===== src/rtl/bloque_serializador.sv =====
// Receives a {entrada, nonce} block over valid/ready, latches its fields and
// streams it MSB-first as bytes to the hash core over a byte-wide valid/ready link.
module bloque_serializador #(
  parameter int unsigned BLOCK_W = 128,
  parameter int unsigned NONCE_W = 32,
  parameter int unsigned BYTE_W  = 8
) (
  input  logic                       clk,
  input  logic                       reset,
  input  logic [BLOCK_W-1:0]         bloque_in,
  input  logic                       bloque_valid,
  output logic                       bloque_ready,
  output logic [BYTE_W-1:0]          byte_out,
  output logic                       byte_valid,
  input  logic                       byte_ready,
  output logic                       byte_last,
  output logic [BLOCK_W-NONCE_W-1:0] entrada_out,
  output logic [NONCE_W-1:0]         nonce_out,
  output logic                       busy
);

  localparam int unsigned ENTRADA_W = BLOCK_W - NONCE_W;
  localparam int unsigned N_BYTES   = BLOCK_W / BYTE_W;
  localparam int unsigned IDX_W     = $clog2(N_BYTES);
  localparam logic [IDX_W-1:0] LAST_IDX = IDX_W'(N_BYTES - 1);

  typedef enum logic {
    ST_IDLE = 1'b0,
    ST_SEND = 1'b1
  } state_t;

  state_t                 r_state;
  logic [BLOCK_W-1:0]     r_shift;
  logic [IDX_W-1:0]       r_idx;
  logic                   r_ready;
  logic [BYTE_W-1:0]      r_byte;
  logic                   r_valid;
  logic                   r_last;
  logic                   r_busy;
  logic [ENTRADA_W-1:0]   r_entrada;
  logic [NONCE_W-1:0]     r_nonce;

  state_t                 w_state_nxt;
  logic [BLOCK_W-1:0]     w_shift_nxt;
  logic [IDX_W-1:0]       w_idx_nxt;
  logic [ENTRADA_W-1:0]   w_entrada_nxt;
  logic [NONCE_W-1:0]     w_nonce_nxt;
  logic                   w_send_nxt;
  logic [BYTE_W-1:0]      w_byte_nxt;
  logic                   w_last_nxt;

  // Next-state and next-output decode; outputs are registered copies of it,
  // so the handshake inputs never reach a port combinationally.
  always_comb begin
    w_state_nxt   = r_state;
    w_shift_nxt   = r_shift;
    w_idx_nxt     = r_idx;
    w_entrada_nxt = r_entrada;
    w_nonce_nxt   = r_nonce;
    case (r_state)
      ST_IDLE: begin
        // r_ready gates capture so the first cycle out of reset never captures
        if (bloque_valid && r_ready) begin
          w_shift_nxt   = bloque_in;
          w_entrada_nxt = bloque_in[BLOCK_W-1:NONCE_W];
          w_nonce_nxt   = bloque_in[NONCE_W-1:0];
          w_idx_nxt     = '0;
          w_state_nxt   = ST_SEND;
        end
      end
      ST_SEND: begin
        if (byte_ready) begin
          w_shift_nxt = {r_shift[BLOCK_W-BYTE_W-1:0], BYTE_W'(0)};
          if (r_idx == LAST_IDX) begin
            w_state_nxt = ST_IDLE;
          end else begin
            w_idx_nxt = r_idx + IDX_W'(1);
          end
        end
      end
      default: begin
        w_state_nxt = ST_IDLE;
      end
    endcase
    w_send_nxt = (w_state_nxt == ST_SEND);
    w_byte_nxt = w_send_nxt ? w_shift_nxt[BLOCK_W-1 -: BYTE_W] : '0;
    w_last_nxt = w_send_nxt && (w_idx_nxt == LAST_IDX);
  end

  always_ff @(posedge clk) begin
    if (reset) begin
      r_state   <= ST_IDLE;
      r_shift   <= '0;
      r_idx     <= '0;
      r_ready   <= 1'b0;
      r_byte    <= '0;
      r_valid   <= 1'b0;
      r_last    <= 1'b0;
      r_busy    <= 1'b0;
      r_entrada <= '0;
      r_nonce   <= '0;
    end else begin
      r_state   <= w_state_nxt;
      r_shift   <= w_shift_nxt;
      r_idx     <= w_idx_nxt;
      r_ready   <= !w_send_nxt;
      r_byte    <= w_byte_nxt;
      r_valid   <= w_send_nxt;
      r_last    <= w_last_nxt;
      r_busy    <= w_send_nxt;
      r_entrada <= w_entrada_nxt;
      r_nonce   <= w_nonce_nxt;
    end
  end

  assign bloque_ready = r_ready;
  assign byte_out     = r_byte;
  assign byte_valid   = r_valid;
  assign byte_last    = r_last;
  assign entrada_out  = r_entrada;
  assign nonce_out    = r_nonce;
  assign busy         = r_busy;

endmodule

===== config.mk =====
export PLATFORM = asap7
export DESIGN_NAME = bloque_serializador
export DESIGN_NICKNAME = d
export VERILOG_FILES = /design/src/rtl/bloque_serializador.sv
export SDC_FILE = /design/constraint.sdc
export NUM_CORES = 1
export LEC_CHECK = 0
export BUFFER_PORTS_ARGS = -buffer_cell BUFx4_ASAP7_75t_R
export CORE_MARGIN = 1
export CORE_UTILIZATION = 30
export CORNER = BC
export DETAILED_ROUTE_END_ITERATION = 8
export PLACE_DENSITY = 0.53
export REMOVE_ABC_BUFFERS = 1
export SYNTH_ARGS = -nofsm -noshare
export SYNTH_HDL_FRONTEND = slang
export SYNTH_SLANG_ARGS = --single-unit
export TNS_END_PERCENT = 5

===== constraint.sdc =====
# times in ps, capacitances in fF
create_clock -name clk -period 260 [get_ports clk]
set_input_delay 13 -clock clk [delete_from_list [all_inputs] [get_ports clk]]
set_output_delay 13 -clock clk [all_outputs]
set_load 2 [all_outputs]

==> flow_summary.rst, run 1 <==
.. list-table::
   :header-rows: 1

   * - Metric
     - Value
   * - Worst hold path depth
     - 6
   * - DRC violations left
     - 0
   * - Hold violation total from the final report
     - 0
   * - Wire length of the first global-routing pass
     - ~6.5 mm
   * - Fin crit share
     - 0.918
   * - Critical Path RT
     - just over 300 ps
   * - Ratio of cells with drive above 1 in the final layout
     - 0.504
   * - Primary flip-flop cell chosen by synthesis mapping
     - DFFHQNx1_ASAP7_75t_R
   * - Fin crit period
     - 239 ps
   * - I/O pin count
     - about 270
   * - Leading cell types by total area after synthesis
     - DFFHQNx1_ASAP7_75t_R 46%, NOR2x1_ASAP7_75t_R 10%, OA211x2_ASAP7_75t_R 9.1%, OA21x2_ASAP7_75t_R 7.6%, NAND2x1_ASAP7_75t_R 5.2%
   * - Overall power consumption
     - 3820 uW
   * - Share of synthesized registers carrying an async set or reset
     - 0
   * - RePlAce Congestion
     - between 0.5 and 0.6
   * - Power per Cell Area
     - between 15000 and 20000 nW/um2
   * - Area used by multi-input combinational logic
     - approximately 75 um2
   * - Horizontal die dimension
     - roughly 26 um
   * - Vias per std cell
     - ~6.6
   * - Library cell with the highest instance count after synthesis
     - DFFHQNx1_ASAP7_75t_R
   * - Run status
     - finished, final reports clean
   * - Count of filler cells inserted in the layout
     - 2699
   * - Type of the worst min-delay path
     - input port to flop
   * - GRT Residual Overflow
     - 0
   * - Count of warnings emitted by yosys
     - 1
   * - Count of cells resized by post-cts repair
     - 0
   * - P&R area growth vs syn
     - 32.0%
   * - Setup CP Type
     - flop to flop
   * - Capturing element type of the critical path
     - flop
   * - CTS H-tree depth
     - 1
   * - Number of global-route vias before repair
     - between 10k and 15k
   * - Starting density of the core
     - 0.302
   * - Core utilization of the finished layout
     - 0.399
   * - Clock input transition at the sequential cells of the worst setup and hold paths
     - 16 ps
   * - Commonest cells post-synth
     - 271 x DFFHQNx1_ASAP7_75t_R, 203 x NOR2x1_ASAP7_75t_R, 183 x INVx1_ASAP7_75t_R
   * - Final nets
     - 1952
   * - Max Root-Sink Buffers
     - 3
   * - M2 Track Usage GR
     - 0.178
   * - Full die area
     - between 600 and 700 um2
   * - Category of the worst setup path launch point
     - flop
   * - Worst vdd rail ir drop
     - 0.00532 V
   * - Via count
     - between 10k and 15k
   * - RSZ-0062 raised after global routing
     - false
   * - Die Height
     - 25.9 um
   * - Post-Route Skew
     - roughly 5.5 ps
   * - Static leakage power
     - 0.148 uW
   * - Buffer type at the clock tree root
     - BUFx8_ASAP7_75t_R
   * - CTS tree
     - built
   * - Count of antenna diodes in the layout
     - 0
   * - Setup TNS after final layout
     - 0 ps
   * - Residual antenna-violating net count after detailed routing
     - 0
   * - Routed wirelength normalized by instance count
     - between 2 and 2.5 um
   * - Share of the yosys chip area belonging to registers
     - 0.461
   * - Maximum clock rate
     - ~4200 MHz
   * - Post CTS Setup Buffer Count
     - 0
   * - M4 demand-to-capacity share in global routing
     - 0.0213
   * - Post-Synthesis Mean Instance Area
     - approximately 0.13 um2
   * - Slew HR
     - 0.521
   * - Final max-slew violation count
     - 0
   * - Overall routed net length
     - between 4 and 5 mm
   * - Synth unique cells
     - 24
   * - Insertion delay of the later-clocked pin in the worst-skew pair
     - ~65 ps
   * - # setup viols final
     - 0
   * - Total core area
     - between 500 and 600 um2
   * - Tightest Pin Transition
     - 153 ps
   * - Largest net degree at the start of global routing
     - between 70 and 80
   * - Portion of synthesized cell area occupied by the leading cell type
     - 0.461
   * - Violation count after the first detailed-routing iteration
     - 220
   * - Data arrival time of the critical path
     - 289 ps
   * - M3 usage in global routing
     - 0.141
   * - Global Route Usage Sum
     - 0.0727
   * - Cells after Synth
     - between 1k and 1.5k
   * - Max capacitance violation total
     - 0
   * - Maximum net fanout on the critical path
     - 41
   * - Detailed-router iteration count before antenna repair
     - 4
   * - Number of buffers inserted by port buffering
     - 271
   * - Cts hold-fix bufs
     - between 200 and 300
   * - Detailed placement HPWL
     - approximately 2.8 mm
   * - Slack of the worst reg-to-reg path
     - 21 ps
   * - TritonCTS sink count
     - about 270
   * - Storage element area
     - just under 80 um2
   * - Netlist area before placement
     - around 170 um2
   * - Number of CTS-inserted buffers
     - 16
   * - Worst r2r path cells
     - 6
   * - Count of standard-cell rows
     - 88
   * - Total of flip-flops plus latches after synthesis
     - roughly 270
   * - GR peak layer
     - M2
   * - Most area-hungry cell type in the Yosys netlist
     - DFFHQNx1_ASAP7_75t_R
==> cell families after synthesis <==
family / share of synthesized area
AO/OA/AOI/OAI: 0.202
AND/OR/NAND/NOR: 0.236
flip-flops: 0.461
buffers and inverters: 0.101
==> per-stage QoR <==
stage          worst slack [ps]  hold slack (ps)  cells  area (um2)
6_report                   21.2             1.37   2006         226
4_1_cts                    27.7           0.0561   1998         226
3_5_place_dp               38.6             39.3   1703         199
3_3_place_gp               40.5             39.3   1703         199
2_1_floorplan              -636             7.73   1228         162
5_1_grt                    20.8           0.0205   2006         226
==> layer usage <==
layer	routed length [um]	part of all wire
M5	138	0.033
M2	1860	0.45
M7	0	0
M6	0	0
M4	299	0.072
M3	1870	0.45
==> cell type report <==
cell class                 count  share of cell area
sequential                   271               0.349
multi-input combinational    773               0.332
timing repair buffer         574               0.226
inverter                     184              0.0359
clock buffer                  26              0.0315
tap                          176              0.0227
clock inverter                 2             0.00187
==> registers in the layout (all words and copies together), names as in the netlist <==
signal        count
nonce_out        32
byte_last         1
r_shift         128
busy              1
byte_out          8
bloque_ready      1
r_idx             4
entrada_out      96
==> worst max-delay path: stages (launching register included) <==
cell and delay [ps]:
DFFHQNx1_ASAP7_75t_R 58, INVx4_ASAP7_75t_R 14, AND3x4_ASAP7_75t_R 36, BUFx6f_ASAP7_75t_R 26
NAND2x1_ASAP7_75t_R 14, OA211x2_ASAP7_75t_R 32, NOR2x1_ASAP7_75t_R 8
==> cell usage in the layout, fill, tap and decap left out <==
cell,instances
CKINVDCx6p67_ASAP7_75t_R,1
BUFx8_ASAP7_75t_R,3
OA21x2_ASAP7_75t_R,128
AO221x1_ASAP7_75t_R,4
BUFx4f_ASAP7_75t_R,2
OR3x1_ASAP7_75t_R,97
INVx3_ASAP7_75t_R,1
AO22x1_ASAP7_75t_R,1
AND3x4_ASAP7_75t_R,1
NOR2x1_ASAP7_75t_R,203
BUFx2_ASAP7_75t_R,276
DFFHQNx2_ASAP7_75t_R,1
BUFx3_ASAP7_75t_R,16
AO32x1_ASAP7_75t_R,30
OR4x1_ASAP7_75t_R,1
BUFx4_ASAP7_75t_R,270
BUFx5_ASAP7_75t_R,1
INVx2_ASAP7_75t_R,2
NAND2x2_ASAP7_75t_R,1
NAND2x1_ASAP7_75t_R,100
INVx4_ASAP7_75t_R,1
BUFx12_ASAP7_75t_R,4
INVx1_ASAP7_75t_R,181
OR2x2_ASAP7_75t_R,38
DFFHQNx1_ASAP7_75t_R,270
OA22x2_ASAP7_75t_R,1
AND3x1_ASAP7_75t_R,4
OA211x2_ASAP7_75t_R,134
AO21x1_ASAP7_75t_R,4
AND5x1_ASAP7_75t_R,2
AND2x2_ASAP7_75t_R,14
AOI21x1_ASAP7_75t_R,10
BUFx24_ASAP7_75t_R,3
BUFx6f_ASAP7_75t_R,11
BUFx16f_ASAP7_75t_R,14
==> path summary, 6_finish.rpt <==
| check | from | to |
|---|---|---|
| max | bloque_ready | r_shift[35] |
| min | bloque_in[34] | entrada_out[2] |
| max reg2reg | bloque_ready | r_shift[35] |
| min reg2reg | r_shift[2] | r_shift[2] |
==> where the power goes <==
group          switching [uW]  internal (uW)  total [uW]  leakage (uW)
registers                45.1           1700        1740        0.0444
logic                     327            389         716        0.0964
clock network             583            778        1360       0.00723
Power figures use the tool's default switching activity.
==> inputs of run 2 (changes only) <==
- CORE_UTILIZATION: 30 -> 50
- CTS_BUF_LIST: unset -> BUFx8_ASAP7_75t_R
- PLACE_DENSITY: 0.53 -> 0.78
==> run 2 against run 1 <==
Net effect: wire length down 6.3%; combinational power down 0.7%; via count up 2.5%; critical path depth unchanged; register-to-register slack better by 13 ps; cell count down 0.90%; clock power about the same; worst hold slack better by 2.0 ps; highest routed layer unchanged; maximum frequency up 5.9%; core utilization up 26 points.
==> flow_summary.rst, run 2 (synthesis gave the netlist of run 1 again) <==
.. list-table::
   :header-rows: 1

   * - Metric
     - Value
   * - Worst-case setup slack after placement
     - 47.4 ps (+8.80 ps)
   * - Via count
     - 13.6k (+2.5%)
   * - Number of CTS-inserted buffers
     - 31 (+15)
   * - Clk pwr share
     - 0.354 (-0.002)
   * - Run status
     - finished, final reports clean
   * - Detailed placement HPWL
     - 2.42 mm (-12%)
   * - Delay contributed by the slowest stage of the critical path
     - 47 ps (-11 ps)
   * - Cell chain of the critical path
     - INVx1 > NAND2x1 > NAND2x2 > BUFx6f > OA211x2 > NOR2x1
   * - Capturing element type of the critical path
     - flop
   * - Category of the worst setup path launch point
     - flop
   * - Net switching power
     - 957 uW (+0.28%)
   * - Number of instances in the placed design
     - 1659 (-2.6%)
   * - Number of global-route vias before repair
     - 12.9k (+1.0%)
   * - Type of the worst min-delay path
     - input port to flop
   * - Overall routed net length
     - 3.91 mm (-6.3%)
   * - Leading cell type in the layout, fill and taps excluded
     - BUFx2_ASAP7_75t_R
   * - RePlAce Congestion
     - 0.546 (+2.3%)
   * - Clock input transition at the sequential cells of the worst setup and hold paths
     - 13 ps (-4 ps)
   * - Fraction of power consumed by combinational cells
     - 0.187 (about the same)
   * - Routed wirelength normalized by instance count
     - 1.97 um (-5.4%)
   * - Post-Place Cell Area
     - 197 um2 (-0.97%)
   * - Sequential power share
     - 0.459 (+0.003)
   * - Post CTS Setup Buffer Count
     - 0 (unchanged)
   * - M4 wire len
     - 454 um (+52%)
   * - Fraction of power spent switching nets
     - 0.252 (+0.00175)
   * - Max Root-Sink Buffers
     - 3 (unchanged)
   * - Critical-path cell with the highest stage delay
     - DFFHQNx2_ASAP7_75t_R
   * - Count of antenna diodes in the layout
     - 0 (unchanged)
   * - Cell depth of the worst setup path
     - 6 (unchanged)
   * - Number of buffers inserted by port buffering
     - 271 (unchanged)
   * - Non-Filler Cell Area, Final
     - 225 um2 (-0.58%)
   * - Wire length of the first global-routing pass
     - 6.20 mm (-4.1%)
   * - Static leakage power
     - 0.147 uW (-0.74%)
   * - Core utilization of the finished layout
     - 0.663 (+0.264)
   * - TritonCTS sink count
     - 271 (unchanged)
   * - Internal power contribution
     - 2850 uW (-0.65%)
   * - Full die area
     - 421 um2 (-37%)
   * - Vias per std cell
     - 6.84 (+3.4%)
   * - CTS H-tree depth
     - 1 (unchanged)
   * - Data arrival time of the critical path
     - 276 ps (-13 ps)
   * - Buffer type at the clock tree root
     - BUFx8_ASAP7_75t_R
   * - Horizontal die dimension
     - 20.5 um (-21%)
   * - # setup viols final
     - 0 (unchanged)
   * - Kind of cell with the highest combined delay on the critical path
     - flip-flops
   * - Final Non-Filler Cells
     - 1988 (-0.90%)
   * - Tightest Pin Transition
     - 148 ps (-5.73 ps)
   * - Die Height
     - 20.5 um (-21%)
   * - Post-Route Skew
     - 4.55 ps (-0.954 ps)
   * - Global Route Usage Sum
     - 0.110 (+0.0375)
   * - Ratio of cells with drive above 1 in the final layout
     - 0.508 (+0.00319)
   * - Setup CP Type
     - flop to flop
   * - RR Startpoint
     - busy
   * - Largest register FFs
     - 128 (unchanged)
   * - Final nets
     - 1960 (+0.41%)
   * - Power per Cell Area
     - 16900 nW/um2 (+0.16%)
   * - Hold violation total from the final report
     - 0 (unchanged)
   * - Starting density of the core
     - 0.505 (+0.203)
   * - Maximum clock rate
     - 4440 MHz (+5.9%)
   * - Worst vdd rail ir drop
     - 0.00502 V (-5.5%)
   * - Critical Path RT
     - 310 ps (about the same)
   * - Post-layout worst setup margin
     - 34.6 ps (+13.4 ps)
   * - Largest net degree at the start of global routing
     - 84 (+6.3%)
   * - P&R area growth vs syn
     - 31.3%
   * - Register ranked first by flip-flop count
     - r_shift
   * - Worst flop-to-flop path endpoint
     - r_shift[19]
   * - Fin crit period
     - 225 ps (-13.4 ps)
   * - Total length of routed M3 wires
     - 1.83 mm (-2.6%)
   * - Worst r2r path cells
     - 6 (unchanged)
   * - RSZ-0062 raised after global routing
     - false
   * - CP Buf/Inv Count
     - 2 (unchanged)
   * - Residual antenna-violating net count after detailed routing
     - 0 (unchanged)
   * - I/O pin count
     - 272 (unchanged)
   * - M2 Routed Length
     - 1.48 mm (-20%)
   * - Fin crit share
     - 0.867 (-0.0515)
   * - Critical path capture point
     - r_shift[19]
   * - Total core area
     - 339 um2 (-40%)
   * - Max capacitance violation total
     - 0 (unchanged)
   * - GRT Residual Overflow
     - 0 (unchanged)
   * - Slack of the worst reg-to-reg path
     - 35 ps (+13 ps)
   * - Slew HR
     - 0.538 (+0.0179)
   * - Violation count after the first detailed-routing iteration
     - 357 (+62%)
   * - DRC violations left
     - 0 (unchanged)
   * - Highest-count cells in the layout ignoring fill and taps
     - 272 x BUFx2_ASAP7_75t_R, 270 x DFFHQNx1_ASAP7_75t_R, 270 x BUFx4_ASAP7_75t_R
   * - Maximum net fanout on the critical path
     - 62 (+51%)
   * - Hold WS
     - 3.36 ps (+1.99 ps)
   * - Count of standard-cell rows
     - 68 (-23%)
   * - Detailed-router iteration count before antenna repair
     - 4 (unchanged)
   * - Insertion delay of the later-clocked pin in the worst-skew pair
     - 64 ps (about the same)
   * - Final max-slew violation count
     - 0 (unchanged)
   * - Start point of the critical path
     - busy
   * - CTS tree
     - built
==> run 2: cell types whose count changed in the layout (fill, tap and decap cells not counted), moves of 2 or more <==
cell / before / now
BUFx8_ASAP7_75t_R: 3 / 43
BUFx16f_ASAP7_75t_R: 14 / 0
INVx2_ASAP7_75t_R: 2 / 8
INVx1_ASAP7_75t_R: 181 / 186
BUFx12_ASAP7_75t_R: 4 / 0
BUFx2_ASAP7_75t_R: 276 / 272
BUFx24_ASAP7_75t_R: 3 / 0
BUFx3_ASAP7_75t_R: 16 / 14
BUFx4f_ASAP7_75t_R: 2 / 0
==> run 2: layer usage <==
layer	vias up	track usage	part of all wire
M1	5348	-	-
M7	-	0	0
M6	0	0	0
M5	0	0.0249	0.038
M4	167	0.0347	0.12
M3	881	0.218	0.47
M2	7200	0.260	0.38
==> run 2: cell type report <==
type                    count  area, um2
inverters                 184       8.12
clock inverters            14      0.860
fillers                  1494        114
well taps                 136       3.97
clock buffers              43       7.52
repair buffers            567       50.2
flip-flops and latches    271       79.0
multi-input cells         773       75.1
==> run 2: how the worst min path moves through the flow <==
stage	endpoint	cells past startpoint	slack, ps	start
after CTS	entrada_out[81]	4	0.7	bloque_in[113]
after global routing	entrada_out[71]	4	0.3	bloque_in[103]
after floorplan	r_shift[0]	1	8	reset
final	entrada_out[81]	4	3	bloque_in[113]
after global placement	r_shift[0]	3	39	bloque_in[0]
after detailed placement	r_shift[7]	3	39	bloque_in[7]
==> run 2: what timing repair did <==
| item | 4_1_cts | 5_1_grt |
|---|---|---|
| resized for setup | 0 | 0 |
| hold buffers | 271 | 1 |
| endpoints found under the hold margin | 256 | 1 |
==> run 2: tightest hold or removal path, stage by stage <==
cell                 delay, ps
BUFx2_ASAP7_75t_R           10
BUFx4_ASAP7_75t_R           17
OR2x2_ASAP7_75t_R           15
OA211x2_ASAP7_75t_R         23
==> run 2: power by group through the flow <==
stage	Sequential, uW	Clock, uW	Combinational (uW)
detailed placement	1790	0	617
global placement	1790	0	614
floorplan	1800	0	437
finish	1750	1350	711
global route	1750	1400	739
CTS	1750	1360	707
==> run 2: through the flow <==
stage / total power [uW] / TNS, ps
final: 3800 / 0
after floorplan: 2230 / -155461
after global routing: 3890 / 0
after detailed placement: 2410 / 0
after global placement: 2410 / 0
after CTS: 3810 / 0
==> inputs of run 3 (changes only) <==
- CORE_ASPECT_RATIO: unset -> 1.25
==> run 3 against run 2 <==
Net effect: core utilization decreased by 0.14 points; die area up 0.11%; flip-flop and latch count stayed put; clock power decreased by 15%; sequential power hardly changed; non-clock buffer count grew 7; via count down 1.6%; cell count rose by 0.91%; count of clock-buffer cells in the layout fell by 10; design area down 0.21%; critical path type unchanged.
==> flow_summary.rst, run 3 (synthesis gave the netlist of run 1 again) <==
.. list-table::
   :header-rows: 1

   * - Metric
     - Value
   * - I/O pin count
     - 272 (unchanged)
   * - Setup CP Type
     - flop to flop
   * - Setup TNS after final layout
     - 0 ps (unchanged)
   * - Tightest Pin Transition
     - 219 ps (+71.6 ps)
   * - Detailed-router iteration count before antenna repair
     - 4 (unchanged)
   * - Overall power consumption
     - 3610 uW (-5.2%)
   * - Routed wirelength normalized by instance count
     - 1.96 um (-0.37%)
   * - Insertion delay of the later-clocked pin in the worst-skew pair
     - 64 ps (about the same)
   * - Slew HR
     - 0.315 (-0.224)
   * - Number of instances in the placed design
     - 1678 (+1.1%)
   * - Post-Route Skew
     - 3.85 ps (-0.705 ps)
   * - Total core area
     - 339 um2 (unchanged)
   * - # setup viols final
     - 0 (unchanged)
   * - DRC violations left
     - 0 (unchanged)
   * - Cell chain of the critical path
     - INVx4 > AND3x4 > BUFx3 > NAND2x1 > OA211x2 > NOR2x1
   * - Detailed placement HPWL
     - 2.47 mm (+2.2%)
   * - Fin crit share
     - 0.824 (-0.0428)
   * - CTS H-tree depth
     - 1 (unchanged)
   * - Vias per std cell
     - 6.67 (-2.5%)
   * - Horizontal die dimension
     - 18.6 um (-9.5%)
   * - Wire length of the first global-routing pass
     - 6.30 mm (+1.6%)
   * - Max Root-Sink Buffers
     - 3 (unchanged)
   * - Violation count after the first detailed-routing iteration
     - 376 (+5.3%)
   * - Highest-count cells in the layout ignoring fill and taps
     - 276 x BUFx2_ASAP7_75t_R, 270 x DFFHQNx1_ASAP7_75t_R, 270 x BUFx4_ASAP7_75t_R
   * - Uppermost layer routed
     - M5
   * - Core utilization of the finished layout
     - 0.662 (-0.00142)
   * - Maximum net fanout on the critical path
     - 21 (-66%)
   * - Leading cell type in the layout, fill and taps excluded
     - BUFx2_ASAP7_75t_R
   * - Maximum clock rate
     - 4670 MHz (+5.2%)
   * - Critical-path cell with the highest stage delay
     - DFFHQNx1_ASAP7_75t_R
   * - Max capacitance violation total
     - 0 (unchanged)
   * - Worst vdd rail ir drop
     - 0.00912 V (+82%)
   * - Static leakage power
     - 0.146 uW (-0.63%)
   * - RePlAce Congestion
     - 0.564 (+3.4%)
   * - Global Route Usage Sum
     - 0.111 (+0.00114)
   * - Count of filler cells inserted in the layout
     - 1507 (+0.87%)
   * - P&R area growth vs syn
     - 31.0%
   * - Largest register FFs
     - 128 (unchanged)
   * - Overall routed net length
     - 3.93 mm (+0.54%)
   * - M4 wire len
     - 404 um (-11%)
   * - Register ranked first by flip-flop count
     - r_shift
   * - Die Height
     - 22.7 um (+11%)
   * - TritonCTS sink count
     - 271 (unchanged)
   * - Fin crit period
     - 214 ps (-11.1 ps)
   * - Run status
     - finished, final reports clean
   * - CTS tree
     - built
   * - Count of antenna diodes in the layout
     - 0 (unchanged)
   * - Clock input transition at the sequential cells of the worst setup and hold paths
     - 12 ps (about the same)
   * - Largest net degree at the start of global routing
     - 72 (-14%)
   * - Number of buffers inserted by port buffering
     - 271 (unchanged)
   * - Via count
     - 13.4k (-1.6%)
   * - GRT Residual Overflow
     - 0 (unchanged)
   * - Post CTS Setup Buffer Count
     - 0 (unchanged)
   * - Buffer type at the clock tree root
     - BUFx8_ASAP7_75t_R
   * - Number of CTS-inserted buffers
     - 29 (-6.5%)
   * - Post-layout worst setup margin
     - 45.7 ps (+11.1 ps)
   * - Final max-slew violation count
     - 0 (unchanged)
   * - Full die area
     - 421 um2 (+0.11%)
   * - Capturing element type of the critical path
     - flop
   * - Category of the worst setup path launch point
     - flop
   * - Final Non-Filler Cells
     - 2006 (+0.91%)
   * - Ratio of cells with drive above 1 in the final layout
     - 0.504 (-0.00324)
   * - Hold violation total from the final report
     - 0 (unchanged)
   * - Count of standard-cell rows
     - 76 (+12%)
   * - M2 Routed Length
     - 1.45 mm (-1.9%)
   * - Residual antenna-violating net count after detailed routing
     - 0 (unchanged)
   * - Critical Path RT
     - 309 ps (about the same)
   * - Power per Cell Area
     - 16100 nW/um2 (-5.0%)
   * - RSZ-0062 raised after global routing
     - false
   * - Delay contributed by the slowest stage of the critical path
     - 57 ps (+11 ps)
   * - Worst-case setup slack after placement
     - 52.4 ps (+4.99 ps)
   * - Final nets
     - 1965 (+0.26%)
   * - Type of the worst min-delay path
     - input port to flop
   * - Total length of routed M3 wires
     - 1.91 mm (+4.7%)
   * - Data arrival time of the critical path
     - 263 ps (-12 ps)
   * - Starting density of the core
     - 0.505 (unchanged)
   * - Number of global-route vias before repair
     - 13.1k (+1.3%)
run 3: worst max-delay path: cells and delay by family, from the launching register on:
| family | cells | cell delay [ps] |
|---|---|---|
| AO/OA/AOI/OAI | 1 | 30 |
| AND/OR/NAND/NOR | 3 | 56 |
| buffers and inverters | 2 | 48 |
| flip-flops | 1 | 57 |
run 3: per-layer routing:
metal	GRT usage	vias up
M7	0	-
M6	0	0
M5	0.0311	0
M4	0.0334	167
M3	0.231	799
M2	0.247	7061
M1	-	5355
run 3: final timing paths:
check / start / to / slack, ps / depth (start not counted)
max: bloque_ready / r_shift[79] / 46 / 6
min: bloque_in[107] / entrada_out[75] / 4 / 4
max reg2reg: bloque_ready / r_shift[79] / 46 / 6
min reg2reg: r_shift[4] / r_shift[4] / 45 / 2
run 3: cell type report:
cell class              instances  area (um2)  area share
clock buffers                  33        5.77      0.0257
repair buffers                574        50.9       0.227
inverters                     184        8.12      0.0362
well taps                     152        4.43      0.0198
clock inverters                19       0.933     0.00416
flip-flops and latches        271        79.0       0.352
multi-input cells             773        75.1       0.335
run 3: per-stage QoR:
stage / cell area (um2) / hold slack (ps)
CTS: 224 / 1.16
global placement: 198 / 38.7
global route: 224 / 0.476
detailed placement: 198 / 39.3
floorplan: 162 / 7.73
finish: 224 / 3.81
run 3: what timing repair did:
action | 4_1_cts | 5_1_grt
hold buffers | 276 | 0
gates resized for setup | 0 | 0
hold endpoints to repair | 256 | 0
run 3: power by group:
group,internal [uW],switching [uW]
combinational,387,327
sequential,1700,45.2
clock,589,557
